==> src/rtl/matmul_pkg.sv <==
// matmul_pkg: definitions shared by the matrix-multiply sequencer and datapath.
//   seq_state_e  - sequencer state encoding
//   DEF_M/N/P    - default matrix dimensions
//   addr_width() - bits needed to index 'depth' entries (at least 1)
package matmul_pkg;

    typedef enum logic [3:0] {
        IDLE,
        LOAD_A,
        LOAD_B,
        CLR,
        RD,
        DRAIN,
        WR,
        SRD,
        SOUT,
        DONE
    } seq_state_e;

    localparam int unsigned DEF_M = 8;
    localparam int unsigned DEF_N = 8;
    localparam int unsigned DEF_P = 8;

    function automatic int unsigned addr_width(input int unsigned depth);
        return (depth <= 1) ? 1 : $clog2(depth);
    endfunction

endpackage

==> src/rtl/matmul_sequencer_if.sv <==
// matmul_sequencer_if: handshake and datapath-control bundle of the sequencer.
//   master - sequencer side (drives handshake readies/valids, memory and MAC controls)
//   slave  - datapath / environment side
// Signals: start, in_valid/in_ready, out_valid/out_ready, m{1,2,3}{w,r}EN,
//          addr1..addr3 (AW bits), mult_rst, mult_ld, busy, done.
interface matmul_sequencer_if #(
    parameter int unsigned AW = 6
);
    logic          start;
    logic          in_valid;
    logic          in_ready;
    logic          out_valid;
    logic          out_ready;
    logic          m1wEN;
    logic          m2wEN;
    logic          m3wEN;
    logic          m1rEN;
    logic          m2rEN;
    logic          m3rEN;
    logic [AW-1:0] addr1;
    logic [AW-1:0] addr2;
    logic [AW-1:0] addr3;
    logic          mult_rst;
    logic          mult_ld;
    logic          busy;
    logic          done;

    modport master (
        input  start, in_valid, out_ready,
        output in_ready, out_valid,
        output m1wEN, m2wEN, m3wEN, m1rEN, m2rEN, m3rEN,
        output addr1, addr2, addr3,
        output mult_rst, mult_ld, busy, done
    );

    modport slave (
        output start, in_valid, out_ready,
        input  in_ready, out_valid,
        input  m1wEN, m2wEN, m3wEN, m1rEN, m2rEN, m3rEN,
        input  addr1, addr2, addr3,
        input  mult_rst, mult_ld, busy, done
    );
endinterface

==> src/rtl/matmul_addr_gen.sv <==
// matmul_addr_gen: row-major address arithmetic for the sequencer.
//   i, j, k  - row of A/C, column of B/C, accumulation index
//   s        - stream counter
//   a_addr   - A[i][k] = i*N+k      b_addr - B[k][j] = k*P+j
//   c_addr   - C[i][j] = i*P+j      s_addr - stream address
// All results truncated to AW bits.
module matmul_addr_gen #(
    parameter int unsigned N  = 8,
    parameter int unsigned P  = 8,
    parameter int unsigned AW = 6,
    parameter int unsigned IW = 3,
    parameter int unsigned JW = 3,
    parameter int unsigned KW = 3,
    parameter int unsigned SW = 6
) (
    input  logic [IW-1:0] i,
    input  logic [JW-1:0] j,
    input  logic [KW-1:0] k,
    input  logic [SW-1:0] s,
    output logic [AW-1:0] a_addr,
    output logic [AW-1:0] b_addr,
    output logic [AW-1:0] c_addr,
    output logic [AW-1:0] s_addr
);
    assign a_addr = AW'(32'(i) * N + 32'(k));
    assign b_addr = AW'(32'(k) * P + 32'(j));
    assign c_addr = AW'(32'(i) * P + 32'(j));
    assign s_addr = AW'(32'(s));
endmodule

==> src/rtl/matmul_sequencer.sv <==
// matmul_sequencer: loads A (MxN) into memory 1 and B (NxP) into memory 2 from a
// byte-serial handshake, runs the multiply-accumulate schedule writing C=A*B to
// memory 3, then streams C out over the output handshake.
// Ports: clk, reset (async, active-low), bus (matmul_sequencer_if.master),
//        perf_cycles (only with MATMUL_SEQ_PERF_CNT_EN: cycles from LOAD_A to DONE).
module matmul_sequencer
    import matmul_pkg::*;
#(
    parameter int unsigned M  = DEF_M,
    parameter int unsigned N  = DEF_N,
    parameter int unsigned P  = DEF_P,
    parameter int unsigned AW = 6
) (
    input  logic clk,
    input  logic reset,
    matmul_sequencer_if.master bus
`ifdef MATMUL_SEQ_PERF_CNT_EN
    ,
    output logic [31:0] perf_cycles
`endif
);
    localparam int unsigned MN = M * N;
    localparam int unsigned NP = N * P;
    localparam int unsigned MP = M * P;
    localparam int unsigned LW = addr_width((MN > NP) ? MN : NP);
    localparam int unsigned IW = addr_width(M);
    localparam int unsigned JW = addr_width(P);
    localparam int unsigned KW = addr_width(N);
    localparam int unsigned SW = addr_width(MP);

    seq_state_e    state, state_n;
    logic [LW-1:0] ld_cnt, ld_n;
    logic [IW-1:0] i_q, i_n;
    logic [JW-1:0] j_q, j_n;
    logic [KW-1:0] k_q, k_n;
    logic [SW-1:0] s_q, s_n;

    logic          rdy_a, rdy_b, rdy_a_n, rdy_b_n;
    logic          accept;
    logic          out_valid_n, m1r_n, m3w_n, m3r_n, mult_rst_n, mult_ld_n, busy_n, done_n;
    logic [AW-1:0] addr1_n, addr2_n, addr3_n;
    logic [AW-1:0] a_addr, b_addr, c_addr, s_addr;

    assign bus.in_ready = rdy_a | rdy_b;
    assign accept       = bus.in_valid & bus.in_ready;
    assign bus.m1wEN    = accept & rdy_a;
    assign bus.m2wEN    = accept & rdy_b;

    always_comb begin
        state_n = state;
        ld_n    = ld_cnt;
        i_n     = i_q;
        j_n     = j_q;
        k_n     = k_q;
        s_n     = s_q;
        unique case (state)
            IDLE: if (bus.start) begin
                state_n = LOAD_A;
                ld_n    = '0;
                i_n     = '0;
                j_n     = '0;
                k_n     = '0;
                s_n     = '0;
            end
            LOAD_A: if (accept) begin
                if (ld_cnt == LW'(MN - 1)) begin
                    state_n = LOAD_B;
                    ld_n    = '0;
                end else begin
                    ld_n = ld_cnt + 1'b1;
                end
            end
            LOAD_B: if (accept) begin
                if (ld_cnt == LW'(NP - 1)) begin
                    state_n = CLR;
                    ld_n    = '0;
                    i_n     = '0;
                    j_n     = '0;
                    k_n     = '0;
                end else begin
                    ld_n = ld_cnt + 1'b1;
                end
            end
            CLR: state_n = RD;
            RD: begin
                if (k_q == KW'(N - 1)) begin
                    state_n = DRAIN;
                    k_n     = '0;
                end else begin
                    k_n = k_q + 1'b1;
                end
            end
            DRAIN: state_n = WR;
            WR: begin
                state_n = CLR;
                if (j_q == JW'(P - 1)) begin
                    j_n = '0;
                    if (i_q == IW'(M - 1)) begin
                        i_n     = '0;
                        s_n     = '0;
                        state_n = SRD;
                    end else begin
                        i_n = i_q + 1'b1;
                    end
                end else begin
                    j_n = j_q + 1'b1;
                end
            end
            SRD: state_n = SOUT;
            SOUT: if (bus.out_ready) begin
                if (s_q == SW'(MP - 1)) begin
                    state_n = DONE;
                    s_n     = '0;
                end else begin
                    s_n     = s_q + 1'b1;
                    state_n = SRD;
                end
            end
            DONE:    state_n = IDLE;
            default: state_n = IDLE;
        endcase
    end

    // Fed with next-cycle counters so addresses register together with the state.
    matmul_addr_gen #(
        .N (N),
        .P (P),
        .AW(AW),
        .IW(IW),
        .JW(JW),
        .KW(KW),
        .SW(SW)
    ) u_addr_gen (
        .i     (i_n),
        .j     (j_n),
        .k     (k_n),
        .s     (s_n),
        .a_addr(a_addr),
        .b_addr(b_addr),
        .c_addr(c_addr),
        .s_addr(s_addr)
    );

    always_comb begin
        rdy_a_n     = (state_n == LOAD_A);
        rdy_b_n     = (state_n == LOAD_B);
        m1r_n       = (state_n == RD);
        m3w_n       = (state_n == WR);
        m3r_n       = (state_n == SRD);
        mult_rst_n  = (state_n == CLR);
        // Memory read latency is one cycle: accumulate in the cycle after each RD.
        mult_ld_n   = (state == RD);
        out_valid_n = (state_n == SOUT);
        busy_n      = (state_n != IDLE);
        done_n      = (state_n == DONE);
        addr1_n     = rdy_a_n ? AW'(ld_n) : (m1r_n ? a_addr : '0);
        addr2_n     = rdy_b_n ? AW'(ld_n) : (m1r_n ? b_addr : '0);
        addr3_n     = m3w_n ? c_addr :
                      ((state_n == SRD || state_n == SOUT) ? s_addr : '0);
    end

    always_ff @(posedge clk or negedge reset) begin
        if (!reset) begin
            state         <= IDLE;
            ld_cnt        <= '0;
            i_q           <= '0;
            j_q           <= '0;
            k_q           <= '0;
            s_q           <= '0;
            rdy_a         <= 1'b0;
            rdy_b         <= 1'b0;
            bus.out_valid <= 1'b0;
            bus.m1rEN     <= 1'b0;
            bus.m2rEN     <= 1'b0;
            bus.m3wEN     <= 1'b0;
            bus.m3rEN     <= 1'b0;
            bus.addr1     <= '0;
            bus.addr2     <= '0;
            bus.addr3     <= '0;
            bus.mult_rst  <= 1'b0;
            bus.mult_ld   <= 1'b0;
            bus.busy      <= 1'b0;
            bus.done      <= 1'b0;
        end else begin
            state         <= state_n;
            ld_cnt        <= ld_n;
            i_q           <= i_n;
            j_q           <= j_n;
            k_q           <= k_n;
            s_q           <= s_n;
            rdy_a         <= rdy_a_n;
            rdy_b         <= rdy_b_n;
            bus.out_valid <= out_valid_n;
            bus.m1rEN     <= m1r_n;
            bus.m2rEN     <= m1r_n;
            bus.m3wEN     <= m3w_n;
            bus.m3rEN     <= m3r_n;
            bus.addr1     <= addr1_n;
            bus.addr2     <= addr2_n;
            bus.addr3     <= addr3_n;
            bus.mult_rst  <= mult_rst_n;
            bus.mult_ld   <= mult_ld_n;
            bus.busy      <= busy_n;
            bus.done      <= done_n;
        end
    end

`ifdef MATMUL_SEQ_PERF_CNT_EN
    always_ff @(posedge clk or negedge reset) begin
        if (!reset) begin
            perf_cycles <= '0;
        end else if (state == IDLE) begin
            if (bus.start) perf_cycles <= '0;
        end else begin
            perf_cycles <= perf_cycles + 1'b1;
        end
    end
`endif

endmodule

==> src/flat_wrapper.sv <==
// flat-port wrapper written by rule: the top's interface ports become plain ports
module matmul_sequencer_flat import matmul_pkg::*;
#(
    parameter int unsigned M  = DEF_M,
    parameter int unsigned N  = DEF_N,
    parameter int unsigned P  = DEF_P,
    parameter int unsigned AW = 6
)
  (clk, reset, bus_start, bus_in_valid, bus_out_ready, bus_in_ready, bus_out_valid, bus_m1wEN, bus_m2wEN, bus_m3wEN, bus_m1rEN, bus_m2rEN, bus_m3rEN, bus_addr1, bus_addr2, bus_addr3, bus_mult_rst, bus_mult_ld, bus_busy, bus_done);
  matmul_sequencer_if #(.AW(AW)) bus_i ();
  input  logic clk;
  input  logic reset;
  input wire logic [$bits(bus_i.start)-1:0] bus_start;
  input wire logic [$bits(bus_i.in_valid)-1:0] bus_in_valid;
  input wire logic [$bits(bus_i.out_ready)-1:0] bus_out_ready;
  output wire logic [$bits(bus_i.in_ready)-1:0] bus_in_ready;
  output wire logic [$bits(bus_i.out_valid)-1:0] bus_out_valid;
  output wire logic [$bits(bus_i.m1wEN)-1:0] bus_m1wEN;
  output wire logic [$bits(bus_i.m2wEN)-1:0] bus_m2wEN;
  output wire logic [$bits(bus_i.m3wEN)-1:0] bus_m3wEN;
  output wire logic [$bits(bus_i.m1rEN)-1:0] bus_m1rEN;
  output wire logic [$bits(bus_i.m2rEN)-1:0] bus_m2rEN;
  output wire logic [$bits(bus_i.m3rEN)-1:0] bus_m3rEN;
  output wire logic [$bits(bus_i.addr1)-1:0] bus_addr1;
  output wire logic [$bits(bus_i.addr2)-1:0] bus_addr2;
  output wire logic [$bits(bus_i.addr3)-1:0] bus_addr3;
  output wire logic [$bits(bus_i.mult_rst)-1:0] bus_mult_rst;
  output wire logic [$bits(bus_i.mult_ld)-1:0] bus_mult_ld;
  output wire logic [$bits(bus_i.busy)-1:0] bus_busy;
  output wire logic [$bits(bus_i.done)-1:0] bus_done;
  assign bus_i.start = bus_start;
  assign bus_i.in_valid = bus_in_valid;
  assign bus_i.out_ready = bus_out_ready;
  assign bus_in_ready = bus_i.in_ready;
  assign bus_out_valid = bus_i.out_valid;
  assign bus_m1wEN = bus_i.m1wEN;
  assign bus_m2wEN = bus_i.m2wEN;
  assign bus_m3wEN = bus_i.m3wEN;
  assign bus_m1rEN = bus_i.m1rEN;
  assign bus_m2rEN = bus_i.m2rEN;
  assign bus_m3rEN = bus_i.m3rEN;
  assign bus_addr1 = bus_i.addr1;
  assign bus_addr2 = bus_i.addr2;
  assign bus_addr3 = bus_i.addr3;
  assign bus_mult_rst = bus_i.mult_rst;
  assign bus_mult_ld = bus_i.mult_ld;
  assign bus_busy = bus_i.busy;
  assign bus_done = bus_i.done;
  matmul_sequencer #(.M(M), .N(N), .P(P), .AW(AW)) u_core (.clk(clk), .reset(reset), .bus(bus_i));
endmodule
==> config.mk <==
export PLATFORM = asap7
export DESIGN_NAME = matmul_sequencer_flat
export DESIGN_NICKNAME = d
export VERILOG_FILES = /design/src/rtl/matmul_pkg.sv /design/src/rtl/matmul_sequencer_if.sv /design/src/rtl/matmul_addr_gen.sv /design/src/rtl/matmul_sequencer.sv /design/src/flat_wrapper.sv
export SDC_FILE = /design/constraint.sdc
export NUM_CORES = 1
export LEC_CHECK = 0
export BUFFER_PORTS_ARGS = -buffer_cell BUFx2_ASAP7_75t_R
export CAP_MARGIN = 20
export CORE_MARGIN = 1.5
export CORE_UTILIZATION = 45
export CORNER = BC
export CTS_BUF_LIST = BUFx16f_ASAP7_75t_R
export DETAILED_ROUTE_END_ITERATION = 12
export PLACE_DENSITY_LB_ADDON = 0.15
export REMOVE_ABC_BUFFERS = 1
export SYNTH_ARGS = -nofsm -noshare
export SYNTH_HDL_FRONTEND = slang
export SYNTH_SLANG_ARGS = --single-unit
==> constraint.sdc <==
# times in ps, capacitances in fF
create_clock -name clk -period 350 [get_ports clk]
set_clock_uncertainty 10 [all_clocks]
set_input_delay 17.5 -clock clk [delete_from_list [all_inputs] [get_ports clk]]
set_output_delay 17.5 -clock clk [all_outputs]
set_load 3 [all_outputs]
Word level (Yosys, flattened, before mapping)
Index checks and enable logic that the tools add are counted.
{"block": "word_totals", "register_bits": 53, "elab_cells": 99, "out_inout_bits": 30, "inputBits": 5}
{"block": "op_classes", "n_mux": 43, "reduce_logical": 4, "add_sub_neg": 8, "bitwise": 4, "eq_ne": 21}
{"cell": "$mux W6", "n": 14}
{"cell": "$mux W3", "n": 14}
{"cell": "$mux W4", "n": 9}
{"cell": "$pmux W4 S9", "n": 1}
{"cell": "$eq A4 B3 Y1 const B", "n": 7}
{"cell": "$pmux W3 S3", "n": 3}
{"cell": "$add A6 B3 Y6", "n": 3}
{"cell": "$pmux W6 S3", "n": 1}
{"cell": "$eq A4 B2 Y1 const B", "n": 4}
{"cell": "$add A6 B1 Y6 const B", "n": 2}
{"cell": "$eq A4 B4 Y1 const B", "n": 3}
{"cell": "$eq A6 B6 Y1 const B", "n": 2}
{"cell": "$pmux W6 S2", "n": 1}
{"cell": "$add A3 B1 Y3 const B", "n": 3}
{"cell": "$eq A3 B3 Y1 const B", "n": 3}
{"cell": "$eq A4 B1 Y1 const B", "n": 2}
{"cell": "$logic_not A4 Y1", "n": 1}
{"cell": "$reduce_bool A4 Y1", "n": 1}
{"cell": "$and A1 B1 Y1", "n": 3}
{"cell": "$reduce_or A2 Y1", "n": 1}
{"cell": "$logic_or A1 B1 Y1", "n": 1}
{"cell": "$or A1 B1 Y1", "n": 1}

Depth between registers and ports, before layout
Gate-level depths: netlist of run 1.
{"block": "depth", "depth_word": 8, "depth_mapped": 9, "depth_no_buf": 7}

Hierarchy
From an unflattened synthesis of run 1, not the netlist that was laid out.
{"block": "unflattened", "cells_unflattened": 300, "area_unflattened_um2": 42.486}
{"mod": "matmul_sequencer", "cells_each": 276, "seq_area_each_um2": 20.091, "area_each_um2": 40.737, "instances": 1}
{"mod": "matmul_addr_gen", "cells_each": 24, "seq_area_each_um2": 0.000, "area_each_um2": 1.750, "instances": 1}

Worst setup path after synthesis of run 1
Ideal clock, no wire load.
{"block": "synth_path", "kind": "reg2reg", "from": "register u_core.state[0]", "to": "register, netlist name u_core.bus.addr2[5]", "t_arrival_ps": 209.7, "period_less_slack_ps": 234.3, "path_buffers": 2, "path_stages_with_launch": 10, "required_ps": 325.3, "path_slack_ps": 115.7, "setup_ps": 14.7, "cell_sequence": "DFFASRHQNx1 -> BUFx6f -> AND3x1 -> AND3x1 -> AO221x1 -> NOR2x1 -> INVx1 -> BUFx3 -> AND3x1 -> OA21x2"}
{"block": "synth_via", "elab_cells_between_ends": 26, "cone_classes": "1 x add/sub; 10 x eq/ne; 13 x mux; 2 x reduce/logical"}
{"item": "start: declaration", "line": "matmul_sequencer.sv:31", "text": "seq_state_e state, state_n;"}
{"item": "start signal: assignment", "line": "matmul_sequencer.sv:185", "text": "state <= state_n;"}
{"item": "$eq A4 B4 Y1 (tied with other cells)", "line": "matmul_sequencer.sv:56", "text": "unique case (state)"}
{"item": "$pmux W4 S9 *", "line": "matmul_sequencer.sv:56"}
{"item": "net u_core.state_n[1]", "line": "matmul_sequencer.sv:31"}
{"item": "$eq A4 B3 Y1", "line": "matmul_sequencer.sv:147", "text": "m1r_n = (state_n == RD);"}
{"item": "$mux W6", "line": "matmul_sequencer.sv:157", "text": "addr2_n = rdy_b_n ? AW'(ld_n) : (m1r_n ? b_addr : '0);"}
{"item": "$mux W6 *", "line": "matmul_sequencer.sv:157"}
{"item": "net u_core.addr2_n[5]", "line": "matmul_sequencer.sv:41", "text": "logic [AW-1:0] addr1_n, addr2_n, addr3_n;"}
The timed path passes the listed nets; every way through them passes the cells marked *.

Worst setup path after layout of run 1
{"block": "layout_path", "from": "register u_core.state[2]", "to": "register, netlist name u_core.bus.addr3[4]"}
{"block": "layout_via", "elab_chain_cells": 7, "elab_cells_between_ends": 27, "cone_classes": "1 x add/sub; 11 x eq/ne; 13 x mux; 2 x reduce/logical"}
{"item": "parallel branches: the longest is 6 deep, another holds $add A6 B3 Y6"}
{"item": "$mux W6 *", "line": "matmul_sequencer.sv:158", "text": "addr3_n = m3w_n ? c_addr :"}
{"item": "net u_core.addr3_n[4]", "line": "matmul_sequencer.sv:41"}
Mark *: on every way through the listed nets, which the timed path passes.

==> results of run 1 <==
worst min-delay path, stage by stage:
cell     delay (ps)
BUFx2            13
OR4x1            15
NAND2x1           9
power by group:
part | leakage, nW | internal (mW) | switching [mW]
Clock | 1.76 | 0.134 | 0.0876
Combinational | 15.8 | 0.174 | 0.267
Sequential | 5.43 | 0.227 | 0.0528
Total | 23.0 | 0.535 | 0.407
cell usage in the layout (no fill, tap or decap):
cell / synthesis / layout
DFFASRHQNx1: 53 / 53
TIEHIx1: 1 / 53
INVx1: 50 / 50
BUFx2: 6 / 34
AND3x1: 23 / 23
OA21x2: 20 / 20
AO21x1: 17 / 17
OAI21x1: 12 / 12
NOR2x1: 12 / 12
NAND2x1: 11 / 11
AND2x2: 10 / 10
OR3x1: 9 / 9
AND4x1: 8 / 8
OR4x1: 7 / 7
AO32x1: 7 / 7
AO22x1: 6 / 6
BUFx16f: 0 / 5
OR2x2: 4 / 4
OA211x2: 4 / 4
INVx2: 1 / 3
BUFx3: 8 / 3
OR5x1: 2 / 2
NAND3x1: 2 / 2
AO211x2: 2 / 2
AO221x1: 2 / 2
AND2x4: 2 / 2
OAI22x1: 2 / 2
AOI22x1: 2 / 2
AO221x2: 1 / 1
OA22x2: 1 / 1
XOR2x2: 1 / 1
AOI211x1: 1 / 1
NOR3x1: 1 / 1
AOI221x1: 1 / 1
AND3x2: 1 / 1
AOI21x1: 1 / 1
AO31x2: 1 / 1
INVx4: 0 / 1
worst max-delay path by stage:
stage | end | cells after the start | start | slack, ps
detailed placement | u_core.bus.addr3[2] | 7 | u_core.state[2] | 52
global route | u_core.bus.addr3[2] | 7 | u_core.state[2] | 38
floorplan | u_core.bus.addr3[1] | 7 | u_core.state[2] | 58
finish | u_core.bus.addr3[4] | 7 | u_core.state[2] | 48
global placement | u_core.bus.addr3[1] | 7 | u_core.state[2] | 58
CTS | u_core.bus.addr3[4] | 7 | u_core.state[2] | 50
area by class of cell:
type                            count  area share (%)
Clock inverter                      3           0.413
Inverter                           51            4.54
Multi-Input combinational cell    173            36.8
Timing Repair Buffer               37            5.54
Sequential cell                    53            40.6
Clock buffer                        5            3.24
Tie cell                           53            4.69
Tap cell                           70            4.13
layer usage:
layer | GRT usage (%) | share of wire, %
M3 | 11.5 | 49
M4 | 1.51 | 8.4
M6 | 0 | 0
M7 | 0 | 0
M5 | 1.52 | 2.3
M2 | 14.7 | 41
logic make-up after synthesis:
logic type | Yosys count
xor+xnor | 1
simple gates | 92
flops | 53
buf+inv | 69
compound gates | 80
other cells | 1
state kept, by name, summed over array words and instances, names as in the netlist, 3 cells and up:
name and flops:
u_core.i_q 3, u_core.state 4, u_core.bus.addr1 6, u_core.bus.addr2 6, u_core.j_q 3, u_core.bus.addr3 6
u_core.s_q 6, u_core.ld_cnt 6, u_core.k_q 3
per-stage QoR:
step,power [mW],instances
after global placement,0.724,437
after detailed placement,0.725,437
after floorplan,0.635,330
after CTS,0.948,445
after global routing,0.980,445
final,0.942,445
==> results_dict.tcl, run 1 <==
set metrics [dict create \
    maxSlewHeadroom_pct 45.2 \
    ant_nets 0 \
    dr.pass1.iters 4 \
    crit_path_end_kind "flip-flop" \
    die_y_um 12.7 \
    hp-start "bus_out_ready" \
    coreArea_um2 91.3 \
    critical_path_class "reg2reg" \
    path_buf_inv 2 \
    nFillCells 496 \
    io_pins 35 \
    grt_pass1_vias 2524 \
    cp_top_family "buffers and inverters" \
    synth-seq-cells 53 \
    drtIter0Drc 38 \
    cts_tree "built" \
    max_freq_mhz 3310 \
    synth_compound_area_share_pct 22.2 \
    synthTopCellsByCount "DFFASRHQNx1 (53), INVx1 (50), AND3x1 (23)" \
    drt-m2-wl_um 319 \
    yosysWarnings 1 \
    grt_usage_pct 6.00 \
    synth_ff_type "DFFASRHQNx1" \
    cts_buffers 5 \
    fin_crit_ps 302 \
    cp_slowest_stage_delay_ps 64 \
    htreeDepth 2 \
    grt_max_degree 54 \
    synthSimpleGateAreaFrac_pct 20.5 \
    clk_pin_slew_ps 10 \
    drive_gt1_share_pct 24.8 \
    synth_area_leaders "DFFASRHQNx1 (47%), INVx1 (5.2%), OA21x2 (4.8%), AND3x1 (4.8%), AO21x1 (3.5%)" \
    seq_area_frac_synth_pct 47.5 \
    yosysMostFrequentCell "DFFASRHQNx1" \
    die_x_um 12.7 \
    drc 0 \
    p_per_area_nw_per_um2 19100 \
    start_kind "flip-flop" \
    fin_setup_tns_ps 0 \
    ir_drop_mv 5.15 \
    diodes 0 \
    reg2reg_from "u_core.state[2]" \
    min_period_over_period_pct 86.4 \
    grt.overflow.total 0 \
    hold_depth 3 \
    status "finished clean" \
    ctsHoldBuffers 0 \
    synth_fa_ha_area_share_pct 0 \
    initial_core_util_pct 46.3 \
    route.m4.wl_um 66 \
    routedWlPerCell_um 1.76 \
    regArea_um2 20.1 \
    p_leak_nw 23.0 \
    r2r-end "u_core.bus.addr3[4]" \
    async_flop_share_pct 100 \
    synthDistinctLibCells 37 \
    max-cap-violations 0 \
    fin_nets 379 \
    stdcell_area_um2 49.5 \
    syn_area_um2 42.3 \
    crit_top_cell "INVx1" \
    synth-xor-area-share_pct 0.379 \
    postCtsSetupBuffers 0 \
    dp_hpwl_um 600 \
    rows 35 \
    whs_ps 1.41 \
    place_congestion 0.529 \
    grt_first_pass_wirelength_um 1280 \
    wl_m3_um 382 \
    path_cells "INVx1 > AND4x1 > AO221x1 > NOR2x1 > INVx1 > AO31x2 > AO22x1" \
    multiInputGateArea_um2 18.2 \
    post_cts_resize_count 0 \
    area_delta_synth_final_pct 16.9 \
    clock-sinks 53 \
    synth_cells 296 \
    r2r_cells 7 \
    worst_pin_slew_ps 175 \
    final_max_slew_viol_count 0 \
    vias 2931 \
    place_area_um2 47.6 \
    via_per_inst 6.59 \
    syn_area_per_cell_um2 0.143 \
    die_area_um2 161 \
    cts_buffer_depth 2 \
    setup_viol 0 \
    yosys.area.top_type "DFFASRHQNx1" \
    arrival_ps 311 \
    fin_ws_ps 47.6 \
    clk_latency_ps 33 \
    hp-class "in2reg" \
    final_util_pct 54.1 \
    post-place-ws_ps 52.2 \
    hold_viol_final 0 \
    finalWirelength_um 785 \
    path_max_fanout 11 \
    root_buffer "BUFx16f" \
    synth_comb_area_leader "compound AO/OA/AOI/OAI gates" \
    cpMaxStageDelayCell "DFFASRHQNx1" \
    required_ps 358 \
    yosys.area.top_type_share_pct 47.5 \
    rsz0062_at_grt "no" \
    regToRegSetupSlack_ps 48 \
    port_buffers 34 \
    hold_path_end "u_core.bus.out_valid" \
]
Power figures use the tool's default switching activity.
==> run 2, diff against run 1 <==
--- a/config.mk
+++ b/config.mk
@@ -13,7 +13,6 @@
 export CTS_BUF_LIST = BUFx16f_ASAP7_75t_R
 export DETAILED_ROUTE_END_ITERATION = 12
 export PLACE_DENSITY_LB_ADDON = 0.15
-export REMOVE_ABC_BUFFERS = 1
 export SYNTH_ARGS = -nofsm -noshare
 export SYNTH_HDL_FRONTEND = slang
 export SYNTH_SLANG_ARGS = --single-unit
==> run 2 against run 1 <==
Register-to-register slack about the same. Global-route usage about the same. Critical path depth unchanged.
==> results_dict.tcl, run 2 (synthesis results as in run 1) <==
set metrics [dict create \
    status "finished clean" \
    io_pins 35 \
    hp-class "in2reg" \
    hold_viol_final 0 \
    crit_path_end_kind "flip-flop" \
    final_util_pct 54.3 \
    final_max_slew_viol_count 0 \
    worst_pin_slew_ps 191 \
    fin_ws_ps 46.6 \
    rows 35 \
    setup_viol 0 \
    clk_latency_ps 33 \
    cts_tree "built" \
    grt_usage_pct 5.98 \
    final_cells 446 \
    fin_nets 380 \
    required_ps 359 \
    min_period_over_period_pct 86.7 \
    final_cell_mix "DFFASRHQNx1 (53), TIEHIx1 (53), INVx1 (51), BUFx2 (34), AND3x1 (23)" \
    arrival_ps 312 \
    rsz0062_at_grt "no" \
    fin_crit_ps 303 \
    p_per_area_nw_per_um2 19100 \
    die_y_um 12.7 \
    dr.pass1.iters 4 \
    p_int_uw 536 \
    area_delta_synth_final_pct 17.1 \
    ant_nets 0 \
    postCtsSetupBuffers 0 \
    via_per_inst 6.59 \
    finalWirelength_um 787 \
    drive_gt1_share_pct 24.7 \
    maxSlewHeadroom_pct 40.4 \
    max-cap-violations 0 \
    fin_setup_tns_ps 0 \
    htreeDepth 2 \
    dp_hpwl_um 595 \
    power_switching_share_pct 43.4 \
    coreArea_um2 91.3 \
    diodes 0 \
    grt_max_degree 54 \
    p_comb_share_pct 46.9 \
    routedWlPerCell_um 1.76 \
    clk_pin_slew_ps 11 \
    initial_core_util_pct 46.3 \
    grt_pass1_vias 2566 \
    vias 2937 \
    ir_drop_mv 6.46 \
    cts_buffers 5 \
    r2r_cells 7 \
    drc 0 \
    max_freq_mhz 3300 \
    die_x_um 12.7 \
    post-place-ws_ps 51.5 \
    cts_buffer_depth 2 \
    p_leak_nw 23.2 \
    seqPwrFrac_pct 29.4 \
    start_kind "flip-flop" \
    post_cts_resize_count 0 \
    port_buffers 34 \
    grt_first_pass_wirelength_um 1270 \
    clock-sinks 53 \
    drtIter0Drc 76 \
    power_frac_clock_pct 23.7 \
    ctsHoldBuffers 0 \
    p_switching_uw 411 \
    dp.cells 438 \
    die_area_um2 161 \
    nFillCells 504 \
    root_buffer "BUFx16f" \
    grt.overflow.total 0 \
    critical_path_class "reg2reg" \
    hold_depth 3 \
    path_max_fanout 11 \
    place_congestion 0.532 \
]
## run 2: cell types whose count changed in the layout (fill, tap and decap cells not counted)
cell | before | now
BUFx3 | 3 | 4
INVx1 | 50 | 51
INVx2 | 3 | 1
INVx4 | 1 | 2
## run 2: layer usage
| layer | vias up | GRT usage, % | wire, um |
|---|---|---|---|
| M1 | 1115 | - | - |
| M2 | 1609 | 15.1 | 314 |
| M3 | 190 | 11.4 | 375 |
| M4 | 23 | 1.41 | 81 |
| M5 | 0 | 1.27 | 15 |
| M6 | 0 | 0 | 0 |
| M7 | - | 0 | 0 |
## run 2: final cells by class
| cell class | count | area, um^2 | share of cell area, % |
|---|---|---|---|
| Sequential cell | 53 | 20.1 | 40.5 |
| Multi-Input combinational cell | 173 | 18.2 | 36.7 |
| Timing Repair Buffer | 38 | 2.83 | 5.71 |
| Tie cell | 53 | 2.32 | 4.68 |
| Inverter | 51 | 2.25 | 4.53 |
| Tap cell | 70 | 2.04 | 4.12 |
| Clock buffer | 5 | 1.60 | 3.24 |
| Clock inverter | 3 | 0.219 | 0.441 |
## run 2: worst max-delay path, stage by stage, from the launching register on
cell and delay, ps:
DFFASRHQNx1 64, INVx1 35, AND4x1 42, AO221x1 23, NOR2x1 28, INVx1 41, AO31x2 25, AO22x1 19
## run 2: worst paths after layout
path / start / to / slack [ps]
worst max-delay path: u_core.state[2] / u_core.bus.addr3[0] / 47
worst min-delay path: bus_out_ready / u_core.bus.out_valid / 3
worst max register to register: u_core.state[2] / u_core.bus.addr3[0] / 47
worst min register to register: u_core.s_q[5] / u_core.s_q[5] / 34
max in group asynchronous: reset / u_core.k_q[2] / 281
min in group asynchronous: reset / u_core.state[0] / 4
## run 2: metrics by stage
stage | power, mW | area, um^2 | hold WS [ps]
floorplan | 0.680 | 44.6 | -9.40
global placement | 0.724 | 47.7 | 33.1
detailed placement | 0.726 | 47.7 | 32.5
CTS | 0.951 | 49.6 | 2.68
global route | 0.981 | 49.6 | 4.77
finish | 0.947 | 49.6 | 2.92
## run 2: power by group through the flow
| stage | Sequential (mW) | Clock [mW] | Combinational, mW |
|---|---|---|---|
| finish | 0.278 | 0.225 | 0.444 |
| global route | 0.282 | 0.234 | 0.465 |
| CTS | 0.279 | 0.227 | 0.446 |
| detailed placement | 0.281 | 0 | 0.445 |
| global placement | 0.281 | 0 | 0.443 |
| floorplan | 0.260 | 0 | 0.421 |
==> run 3, diff against run 2 <==
==> constraint.sdc (replaced) <==
# times in ps, capacitances in fF
create_clock -name clk -period 302 [get_ports clk]
set_clock_uncertainty 10 [all_clocks]
set_input_delay 15.1 -clock clk [delete_from_list [all_inputs] [get_ports clk]]
set_output_delay 15.1 -clock clk [all_outputs]
set_load 3 [all_outputs]
==> run 3 against run 2 <==
Clock power rose by 15%. Sequential power rose by 17%. Worst setup slack got worse by 18 ps. Sequential cell count did not move. Non-clock buffer count rose by 3. First-iteration DRC count rose by 42%. Design area rose by 0.50%. Critical path depth did not move. Critical endpoint is now u_core.bus.addr3[3].
==> results_dict.tcl, run 3 (synthesis results as in run 1) <==
set metrics [dict create \
    status "finished clean" \
    grt.overflow.total 0 \
    p_per_area_nw_per_um2 22200 \
    arrival_ps 281 \
    setup_viol 0 \
    crit_top_cell "INVx1" \
    ant_nets 0 \
    clock-sinks 53 \
    place_area_um2 47.9 \
    stdcell_area_um2 49.8 \
    finalWirelength_um 798 \
    p_comb_share_pct 47.3 \
    max-cap-violations 0 \
    worst_pin_slew_ps 174 \
    final_cell_mix "DFFASRHQNx1 (53), TIEHIx1 (53), INVx1 (50), BUFx2 (35), AND3x1 (23)" \
    p_int_uw 629 \
    fin_nets 383 \
    rsz0062_at_grt "no" \
    power_frac_clock_pct 23.4 \
    final_max_slew_viol_count 0 \
    post_cts_resize_count 0 \
    p_switching_uw 479 \
    final_util_pct 54.5 \
    wl_m3_um 374 \
    drt-m2-wl_um 316 \
    cts_tree "built" \
    place_congestion 0.532 \
    path_max_fanout 11 \
    port_buffers 34 \
    cp_slowest_stage_delay_ps 65 \
    coreArea_um2 91.3 \
    cts_buffers 5 \
    topRoutingLayerUsed "M5" \
    start_kind "flip-flop" \
    grt_usage_pct 6.24 \
    route.m4.wl_um 80 \
    crit_path_end_kind "flip-flop" \
    diodes 0 \
    die_x_um 12.7 \
    via_per_inst 6.45 \
    dr.pass1.iters 3 \
    seqPwrFrac_pct 29.3 \
    io_pins 35 \
    max_freq_mhz 3660 \
    area_delta_synth_final_pct 17.7 \
    root_buffer "BUFx16f" \
    grt_pass1_vias 2631 \
    routedWlPerCell_um 1.78 \
    die_y_um 12.7 \
    drc 0 \
    initial_core_util_pct 46.3 \
    hold_viol_final 0 \
    htreeDepth 2 \
    fin_setup_tns_ps 0 \
    fin_crit_ps 273 \
    power_switching_share_pct 43.2 \
    nFillCells 493 \
    ir_drop_mv 5.15 \
    critical_path_class "reg2reg" \
    required_ps 310 \
    hp-class "in2reg" \
    grt_max_degree 54 \
    cpMaxStageDelayCell "DFFASRHQNx1" \
    dp_hpwl_um 605 \
    p_leak_nw 23.4 \
    path_cells "INVx1 > AND4x1 > AO221x1 > NOR2x1 > INVx1 > AO31x2 > AO22x1" \
    clk_pin_slew_ps 11 \
    rows 35 \
    drive_gt1_share_pct 25.6 \
    grt_first_pass_wirelength_um 1330 \
    p_total_mw 1.11 \
    die_area_um2 161 \
    vias 2897 \
    cts_buffer_depth 2 \
    drtIter0Drc 108 \
    maxSlewHeadroom_pct 45.7 \
    min_period_over_period_pct 90.4 \
    clk_latency_ps 34 \
]
-- run 3: cell count changes in the layout (fill, tap and decap cells not counted) --
| cell | delta |
|---|---|
| BUFx2 | +1 |
| BUFx3 | +2 |
| INVx1 | -1 |
| INVx2 | +2 |
| INVx4 | -2 |
| INVx5 | +1 |
-- run 3: final cells by class --
type | instances | area (um^2) | area share [%]
Clock buffer | 5 | 1.60 | 3.22
Clock inverter | 3 | 0.219 | 0.439
Inverter | 51 | 2.25 | 4.51
Multi-Input combinational cell | 173 | 18.2 | 36.6
Sequential cell | 53 | 20.1 | 40.3
Tap cell | 70 | 2.04 | 4.10
Tie cell | 53 | 2.32 | 4.65
Timing Repair Buffer | 41 | 3.08 | 6.18
-- run 3: what timing repair did --
| action | in CTS | in global routing |
|---|---|---|
| hold buffers | 1 | 0 |
| setup buffers | 0 | 0 |
| endpoints found under the hold margin | 1 | 0 |
-- run 3: worst paths after layout --
path	from	endpoint	slack, ps	depth (start not counted)
min in group asynchronous	reset	u_core.s_q[4]	6	1
worst max-delay path	u_core.state[2]	u_core.bus.addr3[3]	29	7
worst min-delay path	bus_start	u_core.ld_cnt[5]	5	4
worst min register to register	u_core.s_q[5]	u_core.s_q[5]	34	1
max in group asynchronous	reset	u_core.bus.addr2[5]	243	1
worst max register to register	u_core.state[2]	u_core.bus.addr3[3]	29	7
-- run 3: critical path, delay by kind of cell, from the launching register on --
kind,cells,cell delay (ps)
DFF,1,65
buffers and inverters,2,64
AOI/OAI and AO/OA,3,65
and+or+nand+nor,2,51
-- run 3: per-layer routing --
layer | vias to the layer above | GRT usage, %
M1 | 1121 | -
M4 | 22 | 1.73
M2 | 1580 | 15.6
M7 | - | 0
M5 | 0 | 1.90
M3 | 174 | 11.4
M6 | 0 | 0
-- run 3: power by group through the flow --
| stage | combinational, mW | clock, mW | sequential [mW] |
|---|---|---|---|
| after detailed placement | 0.523 | 0 | 0.328 |
| after floorplan | 0.488 | 0 | 0.301 |
| after global placement | 0.523 | 0 | 0.328 |
| final | 0.524 | 0.259 | 0.325 |
| after CTS | 0.525 | 0.262 | 0.325 |
| after global routing | 0.550 | 0.269 | 0.330 |
-- run 3: per-stage QoR --
step / hold slack [ps] / cells / worst slack (ps)
2_1_floorplan: -11.8 / 348 / 67.7
3_3_place_gp: 33.6 / 440 / 36.1
3_5_place_dp: 33.9 / 440 / 34.2
4_1_cts: 5.32 / 449 / 32.2
5_1_grt: 6.78 / 449 / 21.1
6_report: 5.06 / 449 / 28.9
